### src/rtl/round_referee_if.sv
// Play-field signals shared between the game state machine / bike logic (master)
// and the round referee (slave).
interface round_referee_if #(
  parameter int SCORE_W = 3
);
  logic [2:0]         Game_State;
  logic               frame_tick;
  logic               Blue_Crash;
  logic               Red_Crash;
  logic               Reset_Round;
  logic               Blue_W;
  logic               Red_W;
  logic               freeze;
  logic [SCORE_W-1:0] blue_score;
  logic [SCORE_W-1:0] red_score;
  logic [1:0]         round_result;

  modport master (
    output Game_State, frame_tick, Blue_Crash, Red_Crash,
    input  Reset_Round, Blue_W, Red_W, freeze, blue_score, red_score, round_result
  );

  modport slave (
    input  Game_State, frame_tick, Blue_Crash, Red_Crash,
    output Reset_Round, Blue_W, Red_W, freeze, blue_score, red_score, round_result
  );
endinterface

### src/rtl/round_referee.sv
// Round referee: scores crashes during a round, freezes the bikes for a few frames,
// then tells the game state machine whether the round or the whole match is over.
module round_referee #(
  parameter int WIN_SCORE   = 3,
  parameter int SCORE_W     = 3,
  parameter int HOLD_FRAMES = 60
) (
  input  logic Clk,
  input  logic Reset,
  input  logic Reset_Game,
  round_referee_if.slave bus
);

  typedef enum logic [2:0] {IDLE, PLAY, HOLD, ROUND_END, MATCH_END} state_t;

  localparam int                 CNT_W     = (HOLD_FRAMES < 1) ? 1 : $clog2(HOLD_FRAMES + 1);
  localparam logic [CNT_W-1:0]   HOLD_LOAD = CNT_W'(HOLD_FRAMES);
  localparam logic [SCORE_W-1:0] SCORE_MAX = '1;
  localparam logic [SCORE_W-1:0] WIN       = SCORE_W'(WIN_SCORE);
  localparam logic [2:0]         GS_MENU   = 3'd0;
  localparam logic [2:0]         GS_PLAY   = 3'd2;

  state_t             state_q, state_d;
  logic [CNT_W-1:0]   cnt_q, cnt_d;
  logic [SCORE_W-1:0] blue_q, blue_d, red_q, red_d;
  logic [1:0]         result_q, result_d;
  logic               reset_round_q, reset_round_d;
  logic               blue_w_q, blue_w_d;
  logic               red_w_q, red_w_d;
  logic               freeze_q, freeze_d;

  logic playing, menu, any_crash, match_won;

  assign playing   = (bus.Game_State == GS_PLAY);
  assign menu      = (bus.Game_State == GS_MENU);
  assign any_crash = bus.Blue_Crash | bus.Red_Crash;
  assign match_won = (blue_q == WIN) || (red_q == WIN);

  // State, datapath and registered outputs.
  always_ff @(posedge Clk) begin
    // NOTE: sequential state uses non-blocking assignments so every register
    // samples the pre-edge values regardless of statement order.
    if (Reset || Reset_Game) begin
      state_q       <= IDLE;
      cnt_q         <= '0;
      blue_q        <= '0;
      red_q         <= '0;
      result_q      <= 2'b00;
      reset_round_q <= 1'b0;
      blue_w_q      <= 1'b0;
      red_w_q       <= 1'b0;
      freeze_q      <= 1'b0;
    end else begin
      state_q       <= state_d;
      cnt_q         <= cnt_d;
      blue_q        <= blue_d;
      red_q         <= red_d;
      result_q      <= result_d;
      reset_round_q <= reset_round_d;
      blue_w_q      <= blue_w_d;
      red_w_q       <= red_w_d;
      freeze_q      <= freeze_d;
    end
  end

  // Next-state and score/counter update.
  always_comb begin
    // NOTE: every variable gets a default before the case so no path can
    // leave it unassigned and infer a latch.
    state_d  = state_q;
    cnt_d    = cnt_q;
    blue_d   = blue_q;
    red_d    = red_q;
    result_d = result_q;

    if (menu) begin
      state_d  = IDLE;
      blue_d   = '0;
      red_d    = '0;
      result_d = 2'b00;
    end else begin
      unique case (state_q)
        IDLE: begin
          if (playing) state_d = PLAY;
        end
        PLAY: begin
          if (any_crash) begin
            // Loading the counter here means a tick on the crash cycle is not counted.
            cnt_d   = HOLD_LOAD;
            state_d = HOLD;
            unique case ({bus.Blue_Crash, bus.Red_Crash})
              2'b11: result_d = 2'b11;
              2'b10: begin
                result_d = 2'b10;
                if (red_q != SCORE_MAX) red_d = red_q + 1'b1;
              end
              default: begin
                result_d = 2'b01;
                if (blue_q != SCORE_MAX) blue_d = blue_q + 1'b1;
              end
            endcase
          end else if (!playing) begin
            state_d = IDLE;
          end
        end
        HOLD: begin
          if (!playing)              state_d = IDLE;
          else if (cnt_q == '0)      state_d = match_won ? MATCH_END : ROUND_END;
          else if (bus.frame_tick)   cnt_d   = cnt_q - 1'b1;
        end
        ROUND_END, MATCH_END: begin
          if (!playing) state_d = IDLE;
        end
        default: state_d = IDLE;
      endcase
    end
  end

  // Outputs are decoded from the upcoming state and registered with it.
  always_comb begin
    freeze_d      = 1'b1;
    reset_round_d = 1'b0;
    blue_w_d      = 1'b0;
    red_w_d       = 1'b0;
    unique case (state_d)
      IDLE:      freeze_d      = !playing;
      PLAY:      freeze_d      = 1'b0;
      HOLD:      freeze_d      = 1'b1;
      ROUND_END: reset_round_d = 1'b1;
      MATCH_END: begin
        blue_w_d = (blue_d == WIN);
        red_w_d  = (blue_d != WIN);
      end
      default:   freeze_d      = 1'b1;
    endcase
  end

  assign bus.Reset_Round  = reset_round_q;
  assign bus.Blue_W       = blue_w_q;
  assign bus.Red_W        = red_w_q;
  assign bus.freeze       = freeze_q;
  assign bus.blue_score   = blue_q;
  assign bus.red_score    = red_q;
  assign bus.round_result = result_q;

endmodule

### src/flat_wrapper.sv
// flat-port wrapper written by rule: the top's interface ports become plain ports
module round_referee_flat 
#(
  parameter int WIN_SCORE   = 3,
  parameter int SCORE_W     = 3,
  parameter int HOLD_FRAMES = 60
)
  (Clk, Reset, Reset_Game, bus_Game_State, bus_frame_tick, bus_Blue_Crash, bus_Red_Crash, bus_Reset_Round, bus_Blue_W, bus_Red_W, bus_freeze, bus_blue_score, bus_red_score, bus_round_result);
  round_referee_if #(.SCORE_W(SCORE_W)) bus_i ();
  input  logic Clk;
  input  logic Reset;
  input  logic Reset_Game;
  input wire logic [$bits(bus_i.Game_State)-1:0] bus_Game_State;
  input wire logic [$bits(bus_i.frame_tick)-1:0] bus_frame_tick;
  input wire logic [$bits(bus_i.Blue_Crash)-1:0] bus_Blue_Crash;
  input wire logic [$bits(bus_i.Red_Crash)-1:0] bus_Red_Crash;
  output wire logic [$bits(bus_i.Reset_Round)-1:0] bus_Reset_Round;
  output wire logic [$bits(bus_i.Blue_W)-1:0] bus_Blue_W;
  output wire logic [$bits(bus_i.Red_W)-1:0] bus_Red_W;
  output wire logic [$bits(bus_i.freeze)-1:0] bus_freeze;
  output wire logic [$bits(bus_i.blue_score)-1:0] bus_blue_score;
  output wire logic [$bits(bus_i.red_score)-1:0] bus_red_score;
  output wire logic [$bits(bus_i.round_result)-1:0] bus_round_result;
  assign bus_i.Game_State = bus_Game_State;
  assign bus_i.frame_tick = bus_frame_tick;
  assign bus_i.Blue_Crash = bus_Blue_Crash;
  assign bus_i.Red_Crash = bus_Red_Crash;
  assign bus_Reset_Round = bus_i.Reset_Round;
  assign bus_Blue_W = bus_i.Blue_W;
  assign bus_Red_W = bus_i.Red_W;
  assign bus_freeze = bus_i.freeze;
  assign bus_blue_score = bus_i.blue_score;
  assign bus_red_score = bus_i.red_score;
  assign bus_round_result = bus_i.round_result;
  round_referee #(.WIN_SCORE(WIN_SCORE), .SCORE_W(SCORE_W), .HOLD_FRAMES(HOLD_FRAMES)) u_core (.Clk(Clk), .Reset(Reset), .Reset_Game(Reset_Game), .bus(bus_i));
endmodule
### config.mk
export PLATFORM = ihp-sg13g2
export DESIGN_NAME = round_referee_flat
export DESIGN_NICKNAME = d
export VERILOG_FILES = /design/src/rtl/round_referee_if.sv /design/src/rtl/round_referee.sv /design/src/flat_wrapper.sv
export SDC_FILE = /design/constraint.sdc
export NUM_CORES = 1
export LEC_CHECK = 0
export BUFFER_PORTS_ARGS = -buffer_cell sg13g2_buf_4
export CORE_MARGIN = 18
export CORE_UTILIZATION = 25
export DETAILED_ROUTE_END_ITERATION = 8
export GPL_ROUTABILITY_DRIVEN = 0
export PLACE_DENSITY = 0.53
export REMOVE_ABC_BUFFERS = 1
export SLEW_MARGIN = 20
export SYNTH_ARGS = -nofsm -noshare
export SYNTH_HDL_FRONTEND = slang
export SYNTH_SLANG_ARGS = --single-unit
### constraint.sdc
create_clock -name Clk -period 1 [get_ports Clk]
set_clock_uncertainty 0.05 [all_clocks]
set_input_delay 0.1 -clock Clk [delete_from_list [all_inputs] [get_ports Clk]]
set_output_delay 0.1 -clock Clk [all_outputs]
set_load 0.01 [all_outputs]
* Yosys cells after proc, flatten, opt, wreduce, memory -nomap -nowiden
Cells that the tools add are included. W data, S select, Z words.
Word-level totals: output and inout port bits 12, flip-flop bits (word level) 21
Operators by class: equality and inequality tests 20, bitwise operators 3, add/subtract/negate cells 3, reduce and logical (&&, ||, !) cells 15, mux-type cells 21
Operator list (number):
- $mux W3 | 12
- $mux W6 | 4
- $eq A3 B2 Y1 const B | 7
- $pmux W3 S4 | 1
- $pmux W6 S2 | 1
- $logic_not A3 Y1 | 3
- $reduce_or A2 Y1 | 4
- $add A3 B1 Y3 const B | 2
- $eq A3 B1 Y1 const B | 2
- $eq A3 B3 Y1 const B | 2
- $logic_not A6 Y1 | 1
- $ne A3 B3 Y1 const B | 2
- $reduce_and A6 Y1 | 1
- $sub A6 B1 Y6 const B | 1
- $eq A2 B2 Y1 const B | 2
- $ne A2 B1 Y1 const B | 2
- $ne A2 B2 Y1 const B | 2
- $pmux W2 S2 | 1
- $reduce_and A4 Y1 | 1
- $ne A3 B2 Y1 const B | 1
- $logic_or A1 B1 Y1 | 2
- $not A1 Y1 | 2
- $pmux W1 S2 | 1
- $reduce_and A2 Y1 | 1
- other kinds (4) | 4

* Longest topological paths before layout
Gate-level depths: netlist of the first run.
depth after elaboration 10, depth in mapped cells 6, mapped depth without buffers 5

* Worst setup path before layout of the first run
OpenSTA, ideal clock, no wires.
path type reg2reg, start point reg u_core.state_q[0], end point reg u_core.blue_w_q, in the netlist u_core.bus.Blue_W, setup time 0.125 ns, clock period less this slack 1.036 ns, arrival time 0.862 ns, cell stages (with the launch flop) 6, slack -0.036 ns, cell sequence dfrbpq_1 inv_1 nor4_2 xnor2_1 nor4_1 nor2b_1
On the way: word-level cells in the longest chain between the ends 7, elaborated cells on any way between the ends 19
RTL lines:
- start, declared | line round_referee.sv:23 | state_t state_q, state_d;
- start signal, assigned | line round_referee.sv:54 | state_q <= state_d;
- $eq A3 B2 Y1, or another cell as far along | line round_referee.sv:82 | unique case (state_q)
- $reduce_or A2 Y1, or another cell as far along | line round_referee.sv:82
- $pmux W3 S4 | line round_referee.sv:82
- $mux W3 | line round_referee.sv:76 | if (menu) begin
- $eq A3 B3 Y1 | line round_referee.sv:125 | unique case (state_d)
- $not A1 Y1 (no line)
- $reduce_or A2 Y1 (no line)
- end signal, assigned | line round_referee.sv:60 | blue_w_q <= blue_w_d;
- end, declared | line round_referee.sv:28 | logic blue_w_q, blue_w_d;
Parallel ways exist; a longest one is shown, timed or not. A chain may end at the register's enable or synchronous reset.

* Worst setup path in the final report of the first run
start point reg u_core.cnt_q[0], end point reg u_core.cnt_q[1]
On the way: word-level cells in the longest chain between the ends 5, elaborated cells on any way between the ends 8
RTL lines:
- start, declared | line round_referee.sv:24 | logic [CNT_W-1:0] cnt_q, cnt_d;
- start signal, assigned | line round_referee.sv:55 | cnt_q <= cnt_d;
- $sub A6 B1 Y6 | line round_referee.sv:109 | else if (bus.frame_tick) cnt_d = cnt_q - 1'b1;
- $mux W6 | line round_referee.sv:109
- $mux W6 | line round_referee.sv:108 | else if (cnt_q == '0) state_d = match_won ? MATCH_END : ROUND_END;
- $mux W6 | line round_referee.sv:107 | if (!playing) state_d = IDLE;
- $pmux W6 S2 | line round_referee.sv:82
Parallel ways exist; a longest one is shown, timed or not. The select of a mux whose other input is x is not followed.

==> results.json, run 1 <==
{
  "dieArea_mm2": 0.0165,
  "netlist_top_cells_area": "dfrbpq_1 48%, a21oi_1 5.1%, nor3_1 5.1%",
  "reg2reg_from": "u_core.cnt_q[0]",
  "grt-busiest-layer": "Metal2",
  "worst_slack_ns": -0.0286,
  "rows": 24,
  "vias_per_cell": 5.29,
  "grt_pass1_wl_um": 6600,
  "yosysTopAreaCellShare_pct": 48.0,
  "clk_path_buf_depth": 2,
  "ys_warn_count": 1,
  "diodes": 0,
  "fin_tns_setup_ns": -0.0981,
  "status": "finished with violations",
  "area_growth_syn_to_layout_pct": 41.9,
  "start_kind": "register",
  "rsz0062_at_grt": "true",
  "whs_endpoint": "u_core.bus.round_result[1]",
  "critPathCaptureType": "register",
  "tightest_slew_ns": 0.208,
  "drtPass1Iterations": 4,
  "layout.cells.non_filler": 221,
  "synth_common_cells": "21 x dfrbpq_1, 12 x a21oi_1, 12 x nor3_1",
  "maxCapViolCount": 0,
  "fanout_violations": 0,
  "cp.arrival_ns": 1.05,
  "fin_nets": 229,
  "relSlewSlack_pct": 91.7,
  "ys_seq_elements": 21,
  "synth_area_per_cell_um2": 16.0,
  "yosysMostFrequentCell": "dfrbpq_1",
  "worstPathRequired_ns": 1.02,
  "die_h_um": 129,
  "fmax_mhz": 972,
  "num_vias": 1168,
  "use_metal3_pct": 5.94,
  "grt_use_metal2_pct": 9.16,
  "fin_util_pct": 36.4,
  "wirelength_um": 4150,
  "gr-total-overflow": 0,
  "failed_checks": "negative setup slack",
  "whs_path_depth": 3,
  "path_max_fanout": 5,
  "dp_cells": 201,
  "grt_antenna_before_repair": 0,
  "start_util_pct": 25.7,
  "post-route-period-util_pct": 103,
  "yosysSeqAreaShare_pct": 48.0,
  "gr-usage-metal4_pct": 0,
  "dp_hpwl_um": 3230,
  "syn-cell-area_mm2": 0.00214,
  "final_hold_viol_count": 0,
  "fillers": 544,
  "grt_use_total_pct": 3.68,
  "post-route-min-period_ns": 1.03,
  "clock-root-buffer": "buf_4",
  "final_antenna_net_count": 0,
  "numCtsBuffers": 5,
  "ir_drop_v": 0.00897,
  "htree_levels": 2,
  "r2r_cells": 7,
  "first_global_vias": 1209,
  "hold_start": "bus_Blue_Crash",
  "netlist-cell-type-count": 31,
  "cts_num_sinks": 21,
  "whs_ns": 0.0505,
  "grt_max_degree": 8,
  "powerDensity_mw_per_mm2": 533,
  "leakagePower_uw": 0.346,
  "die-width_um": 129,
  "hold_path_class": "in -> reg",
  "wl_per_cell_um": 18.8,
  "drt_iter0_drc": 57,
  "finalSetupViolCount": 7,
  "path_class": "reg -> reg",
  "slew_viol_final": 0,
  "synth_flop_cell": "dfrbpq_1",
  "clk_pin_slew_ns": 0.05,
  "r2r_slack_ns": -0.03,
  "drcViolationCount": 0,
  "pin_count": 21,
  "yosysTopAreaCell": "dfrbpq_1",
  "insertion_delay_ns": 0.19,
  "syn_inst": 134,
  "nWellTaps": 0,
  "portBuffers": 20,
  "cts_tree": "built",
  "r2r-end": "u_core.cnt_q[1]",
  "core_mm2": 0.00836,
  "final_layout_size_suffix_gt1_share_pct": 31.2
}
[state kept, by name (all words and copies together) (netlist names)]
register                 count
u_core.cnt_q                 6
u_core.bus.blue_score        3
u_core.bus.red_score         3
u_core.state_q               3
u_core.bus.round_result      2
u_core.bus.Blue_W            1
u_core.bus.Red_W             1
u_core.bus.Reset_Round       1
u_core.bus.freeze            1
[metal layers]
layer | routed length (um) | share of wire [%]
Metal2 | 2190 | 53
Metal3 | 1910 | 46
Metal4 | 46 | 1.1
Metal5 | 0 | 0
[cells by family after synthesis]
kind of cell | Yosys count | share of synthesized area, %
XOR/XNOR | 1 | 0.677
flip-flops | 21 | 48.0
AND/OR/NAND/NOR | 77 | 36.4
multiplexers | 1 | 0.846
AO/OA/AOI/OAI | 24 | 10.8
other | 1 | 0.338
buffers and inverters | 9 | 2.96
[worst max-delay path, stage by stage (launching register included)]
cell and delay [ns]:
dfrbpq_2 0.20, nor4_2 0.04, buf_2 0.09, nand2_2 0.05, buf_2 0.10, nand3b_1 0.11
or4_1 0.20, a21oi_1 0.08
[layout make-up]
cell class | instances | area, um^2 | area share [%]
clock inverters | 3 | 16.3 | 0.537
flip-flops and latches | 21 | 1040 | 34.2
tie cells | 21 | 152 | 5.01
clock buffers | 5 | 72.6 | 2.39
multi-input cells | 103 | 1110 | 36.4
inverters | 6 | 32.7 | 1.07
repair buffers | 62 | 621 | 20.4
[repair_timing]
action / in CTS / in global routing
hold buffers: 0 / 0
pin swaps: 9 / 19
gates resized for setup: 4 / 22
setup buffers: 7 / 5
setup endpoints to repair: 14 / 20
[power breakdown]
part           switching, uW  total (uW)  internal (uW)
clock network            204         398            193
logic                   45.8        82.5           36.7
registers               1.41        1140           1140
[how the worst max path moves through the flow]
stage	from	end	slack, ns	depth (start not counted)
after floorplan	u_core.state_q[0]	u_core.bus.Blue_W	-0.04	5
after global placement	u_core.state_q[0]	u_core.cnt_q[3]	-0.02	5
after detailed placement	u_core.state_q[1]	u_core.bus.red_score[1]	-0.03	6
after CTS	u_core.cnt_q[2]	u_core.bus.Red_W	-0.04	5
after global routing	u_core.cnt_q[2]	u_core.bus.Red_W	-0.09	6
final	u_core.cnt_q[0]	u_core.cnt_q[1]	-0.03	7
[per-stage QoR]
stage	setup WS (ns)	cell area, um^2	total power (uW)
after floorplan	-0.0362	2260	1190
after global placement	-0.0186	2780	1230
after detailed placement	-0.0332	2780	1230
after CTS	-0.0440	2930	1640
after global routing	-0.0935	3040	1680
final	-0.0286	3040	1620
[cells in the final DEF, fill, tap and decap left out, types with 8 or more instances in the layout]
cell type	instances
a21oi_1	11
tiehi	21
nor2_1	8
inv_1	9
nor3_1	9
buf_4	25
buf_2	14
dfrbpq_1	15
buf_1	28
nor3_2	8
Note: power is estimated with default switching activity, not from simulation.
==> run 2: changes to the inputs <==
- BUFFER_PORTS_ARGS: -buffer_cell sg13g2_buf_4 -> -buffer_cell sg13g2_buf_2
- REMOVE_ABC_BUFFERS: 1 -> unset
==> run 2 against run 1 <==
Net effect: the flow still finishes with violations (negative setup slack); highest routed layer unchanged; sequential share of layout area up 0.33 points; critical path depth stayed put; critical path type unchanged; via count decreased by 1.7%.
==> results.json, run 2 (synthesis gave the netlist of run 1 again) <==
{
  "gr-total-overflow": 0,
  "nWellTaps": 0,
  "dieArea_mm2": 0.0165,
  "path_class": "reg -> reg",
  "leakagePower_uw": 0.342,
  "drtPass1Iterations": 4,
  "wl_per_cell_um": 19.8,
  "clock-root-buffer": "buf_4",
  "largest_reg_flops": 6,
  "fin_util_pct": 35.9,
  "final_cell_mix": "30 x buf_2, 27 x buf_1, 21 x tiehi",
  "grt_antenna_before_repair": 0,
  "fin_nets": 227,
  "die-width_um": 129,
  "whs_path_depth": 3,
  "numCtsBuffers": 5,
  "final_common_cell": "buf_2",
  "clk_path_buf_depth": 2,
  "cts_tree": "built",
  "cts_num_sinks": 21,
  "r2r_cells": 7,
  "critPathCaptureType": "register",
  "core_mm2": 0.00836,
  "preCtsSetupSlack_ns": -0.0522,
  "start_kind": "register",
  "area_growth_syn_to_layout_pct": 40.0,
  "cp.arrival_ns": 1.06,
  "slew_viol_final": 0,
  "dp_cells": 199,
  "grt_pass1_wl_um": 6750,
  "rsz0062_at_grt": "true",
  "clk_pin_slew_ns": 0.04,
  "post-route-min-period_ns": 1.05,
  "grt_max_degree": 9,
  "portBuffers": 20,
  "status": "finished with violations",
  "path_max_fanout": 5,
  "wirelength_um": 4340,
  "final_layout_size_suffix_gt1_share_pct": 34.2,
  "ir_drop_v": 0.00346,
  "grt_use_total_pct": 3.81,
  "start_util_pct": 25.7,
  "fin_tns_setup_ns": -0.0827,
  "relSlewSlack_pct": 90.9,
  "finalSetupViolCount": 4,
  "fmax_mhz": 953,
  "whs_ns": 0.0633,
  "rows": 24,
  "final_hold_viol_count": 0,
  "dp_hpwl_um": 3200,
  "first_global_vias": 1173,
  "failed_checks": "negative setup slack",
  "pin_count": 21,
  "diodes": 0,
  "vias_per_cell": 5.24,
  "top_register": "u_core.cnt_q",
  "maxCapViolCount": 0,
  "die_h_um": 129,
  "drt_iter0_drc": 37,
  "final_antenna_net_count": 0,
  "powerDensity_mw_per_mm2": 536,
  "worst_slack_ns": -0.0491,
  "htree_levels": 2,
  "layout.cells.non_filler": 219,
  "cts_hold_buf": 0,
  "hold_path_class": "in -> reg",
  "insertion_delay_ns": 0.19,
  "post-route-period-util_pct": 105,
  "num_vias": 1148,
  "tightest_slew_ns": 0.228,
  "drcViolationCount": 0,
  "worstPathRequired_ns": 1.01,
  "fanout_violations": 0
}
-- run 2: cell count changes in the layout (fill, tap and decap cells not counted), moves of 2 or more --
cell	delta
a21oi_1	-4
a21oi_2	+4
buf_2	+16
buf_4	-20
buf_8	+3
dfrbpq_1	+2
dfrbpq_2	-2
nor3_1	-2
nor3_2	+2
-- run 2: path summary, 6_finish.rpt --
kind         slack, ns                         end                       start
max              -0.05             u_core.cnt_q[1]             u_core.cnt_q[0]
min               0.06  u_core.bus.round_result[1]              bus_Blue_Crash
max reg2reg      -0.05             u_core.cnt_q[1]             u_core.cnt_q[0]
min reg2reg       0.25  u_core.bus.round_result[0]  u_core.bus.round_result[0]
-- run 2: per-stage QoR --
step	cell area, um^2	power (uW)
final	3000	1610
after global placement	2670	1230
after CTS	2820	1620
after floorplan	2290	1190
after global routing	3000	1670
after detailed placement	2670	1230
-- run 2: cell type report --
cell class | instances | area, um^2
Clock buffer | 5 | 72.6
Clock inverter | 3 | 16.3
Fill cell | 574 | 5360
Inverter | 6 | 34.5
Multi-Input combinational cell | 103 | 1150
Sequential cell | 21 | 1040
Tie cell | 21 | 152
Timing Repair Buffer | 60 | 539
-- run 2: routing by layer --
layer | routed length, um | track usage (%)
Metal2 | 2370 | 9.28
Metal3 | 1880 | 6.31
Metal4 | 87 | 0
Metal5 | 0 | 0
-- run 2: report_power, final --
group / internal [uW] / total [uW] / switching (uW)
Combinational: 31.3 / 79.6 / 48.3
Sequential: 1140 / 1140 / 1.41
Clock: 193 / 388 / 195
Total: 1360 / 1610 / 245
-- run 2: repair_timing --
| item | 4_1_cts | 5_1_grt |
|---|---|---|
| resized for setup | 5 | 30 |
| hold endpoints to repair | 0 | 0 |
| pin swaps | 11 | 22 |
| setup buffers | 7 | 5 |
| gates cloned | 0 | 0 |
| setup endpoints to repair | 14 | 21 |
-- run 2: worst max-delay path: stages, from the launching register on --
cell	delay (ns)
dfrbpq_1	0.20
nor4_2	0.04
buf_2	0.09
nand2_2	0.04
buf_2	0.10
nand3b_1	0.12
or4_1	0.20
a21oi_1	0.08
==> run 3: changes to the inputs <==
- BUFFER_PORTS_ARGS: -buffer_cell sg13g2_buf_2 -> unset
- DONT_BUFFER_PORTS: unset -> 1
- PLACE_DENSITY: 0.53 -> 0.5
==> run 3 against run 2 <==
Net effect: the run still ends with negative setup slack unresolved; worst hold slack worse by 0.032 ns; routed wire length unchanged; final area down 8.9%; first-iteration DRC count up 38%; core utilization down 3.2 points; cell count down 11%; sequential power about the same; count of clock-buffer cells in the layout unchanged; critical endpoint is now u_core.bus.red_score[0]; largest cell class unchanged.
==> results.json, run 3 (synthesis gave the netlist of run 1 again) <==
{
  "status": "finished with violations",
  "failed_checks": "negative setup slack",
  "die-width_um": 129,
  "fin_nets": 204,
  "vias_per_cell": 5.60,
  "cp-startpoint": "u_core.state_q[1]",
  "finalSetupViolCount": 7,
  "top_register": "u_core.cnt_q",
  "switching_share_pct": 15.0,
  "r2r-end": "u_core.bus.red_score[0]",
  "fanout_violations": 0,
  "cpPeakStageDelay_ns": 0.18,
  "final_antenna_net_count": 0,
  "clk_pin_slew_ns": 0.04,
  "grt_pass1_wl_um": 6510,
  "fin_tns_setup_ns": -0.141,
  "rsz0062_at_grt": "true",
  "slew_viol_final": 0,
  "final_cell_mix": "28 x buf_1, 21 x tiehi, 18 x dfrbpq_1",
  "first_global_vias": 1077,
  "r2r_slack_ns": -0.05,
  "drcViolationCount": 0,
  "path_delay_family": "simple AND/OR/NAND/NOR gates",
  "die_h_um": 129,
  "preCtsSetupSlack_ns": -0.0424,
  "reg2reg_from": "u_core.state_q[1]",
  "critPathCapture": "u_core.bus.red_score[0]",
  "grt_use_total_pct": 3.74,
  "r2r_cells": 6,
  "start_util_pct": 25.7,
  "fin_area_mm2": 0.00273,
  "leakagePower_uw": 0.358,
  "path_max_fanout": 4,
  "seq_power_share_pct": 71.6,
  "clock-root-buffer": "buf_4",
  "fillers": 572,
  "final_hold_viol_count": 0,
  "p_switching_uw": 240,
  "drt_iter0_drc": 51,
  "grt_antenna_before_repair": 0,
  "post-route-min-period_ns": 1.05,
  "wl_per_cell_um": 22.1,
  "cp.arrival_ns": 1.06,
  "post-route-period-util_pct": 105,
  "hold_path_class": "in -> reg",
  "cp.depth": 6,
  "portBuffers": 0,
  "tightest_slew_ns": 0.229,
  "area_growth_syn_to_layout_pct": 27.5,
  "drtPass1Iterations": 4,
  "start_kind": "register",
  "dp_hpwl_um": 3290,
  "dieArea_mm2": 0.0165,
  "path_class": "reg -> reg",
  "grt_max_degree": 9,
  "largest_reg_flops": 6,
  "critPathCaptureType": "register",
  "num_vias": 1098,
  "worstPathRequired_ns": 1.01,
  "relSlewSlack_pct": 90.9,
  "wirelength_um": 4340,
  "ir_drop_v": 0.00284,
  "p_total_uw": 1590,
  "diodes": 0,
  "fin_util_pct": 32.7,
  "maxCapViolCount": 0,
  "insertion_delay_ns": 0.19,
  "final_common_cell": "buf_1",
  "critical_path.cell_chain": "or2_1 -> buf_1 -> nor4_2 -> buf_2 -> nor2_1 -> nor3_2",
  "internal_power_uw": 1350,
  "nWellTaps": 0,
  "pwr-share-clk_pct": 24.7,
  "fmax_mhz": 957,
  "cts_tree": "built",
  "p_comb_share_pct": 3.6,
  "cts_num_sinks": 21,
  "core_mm2": 0.00836,
  "cp_slowest_cell": "dfrbpq_1",
  "powerDensity_mw_per_mm2": 583,
  "rows": 24,
  "numCtsBuffers": 5,
  "pin_count": 21,
  "htree_levels": 2,
  "gr-total-overflow": 0,
  "worst_slack_ns": -0.0451,
  "clk_path_buf_depth": 2,
  "place_area_mm2": 0.00245,
  "path_buf_inv": 2,
  "final_layout_size_suffix_gt1_share_pct": 18.9
}
[run 3: power groups by stage]
stage	clock (uW)	combinational, uW	sequential, uW
final	394	57.8	1140
after global routing	447	65.8	1140
after CTS	415	55.6	1140
after detailed placement	0	48.5	1160
after global placement	0	47.5	1160
after floorplan	0	36.6	1160
[run 3: layout make-up]
| cell class | count | area (um^2) | area share (%) |
|---|---|---|---|
| multi-input combinational | 103 | 1100 | 40.4 |
| sequential | 21 | 1030 | 37.8 |
| timing repair buffer | 37 | 319 | 11.7 |
| tie | 21 | 152 | 5.57 |
| clock buffer | 5 | 72.6 | 2.65 |
| inverter | 6 | 34.5 | 1.26 |
| clock inverter | 3 | 16.3 | 0.597 |
[run 3: worst register-to-register path, stage delays in order, from the launching register on]
cell      delay, ns
dfrbpq_1       0.18
or2_1          0.14
buf_1          0.09
nor4_2         0.16
buf_2          0.14
nor2_1         0.06
nor3_2         0.10
[run 3: routing by layer]
metal / vias up / share of wire, % / routed length [um] / track usage (%)
Metal3: 26 / 38 / 1650 / 5.30
Metal1: 598 / - / - / -
Metal4: 0 / 1.9 / 83 / 0
Metal2: 474 / 60 / 2600 / 10.3
Metal5: - / 0 / 0 / 0
[run 3: what timing repair did]
item	4_1_cts	5_1_grt
gates resized for setup	7	9
endpoints found under the hold margin	2	0
pin swaps	7	18
setup buffers	5	4
hold buffers	2	0
endpoints found under the setup margin	11	17
[run 3: through the flow]
stage | hold slack [ns] | std cells
after floorplan | 0.169 | 154
after global placement | 0.176 | 177
after detailed placement | 0.183 | 177
after CTS | 0.0493 | 192
after global routing | 0.0303 | 196
final | 0.0318 | 196
[run 3: how the worst min path moves through the flow]
stage / from / to / slack [ns] / cells after the start
after floorplan: bus_Red_Crash / u_core.bus.round_result[0] / 0.17 / 2
after global placement: bus_Blue_Crash / u_core.bus.round_result[1] / 0.18 / 2
after detailed placement: bus_Blue_Crash / u_core.bus.round_result[1] / 0.18 / 2
after CTS: bus_Red_Crash / u_core.bus.red_score[1] / 0.05 / 3
after global routing: bus_Red_Crash / u_core.bus.red_score[2] / 0.03 / 3
final: bus_Red_Crash / u_core.bus.red_score[2] / 0.03 / 3
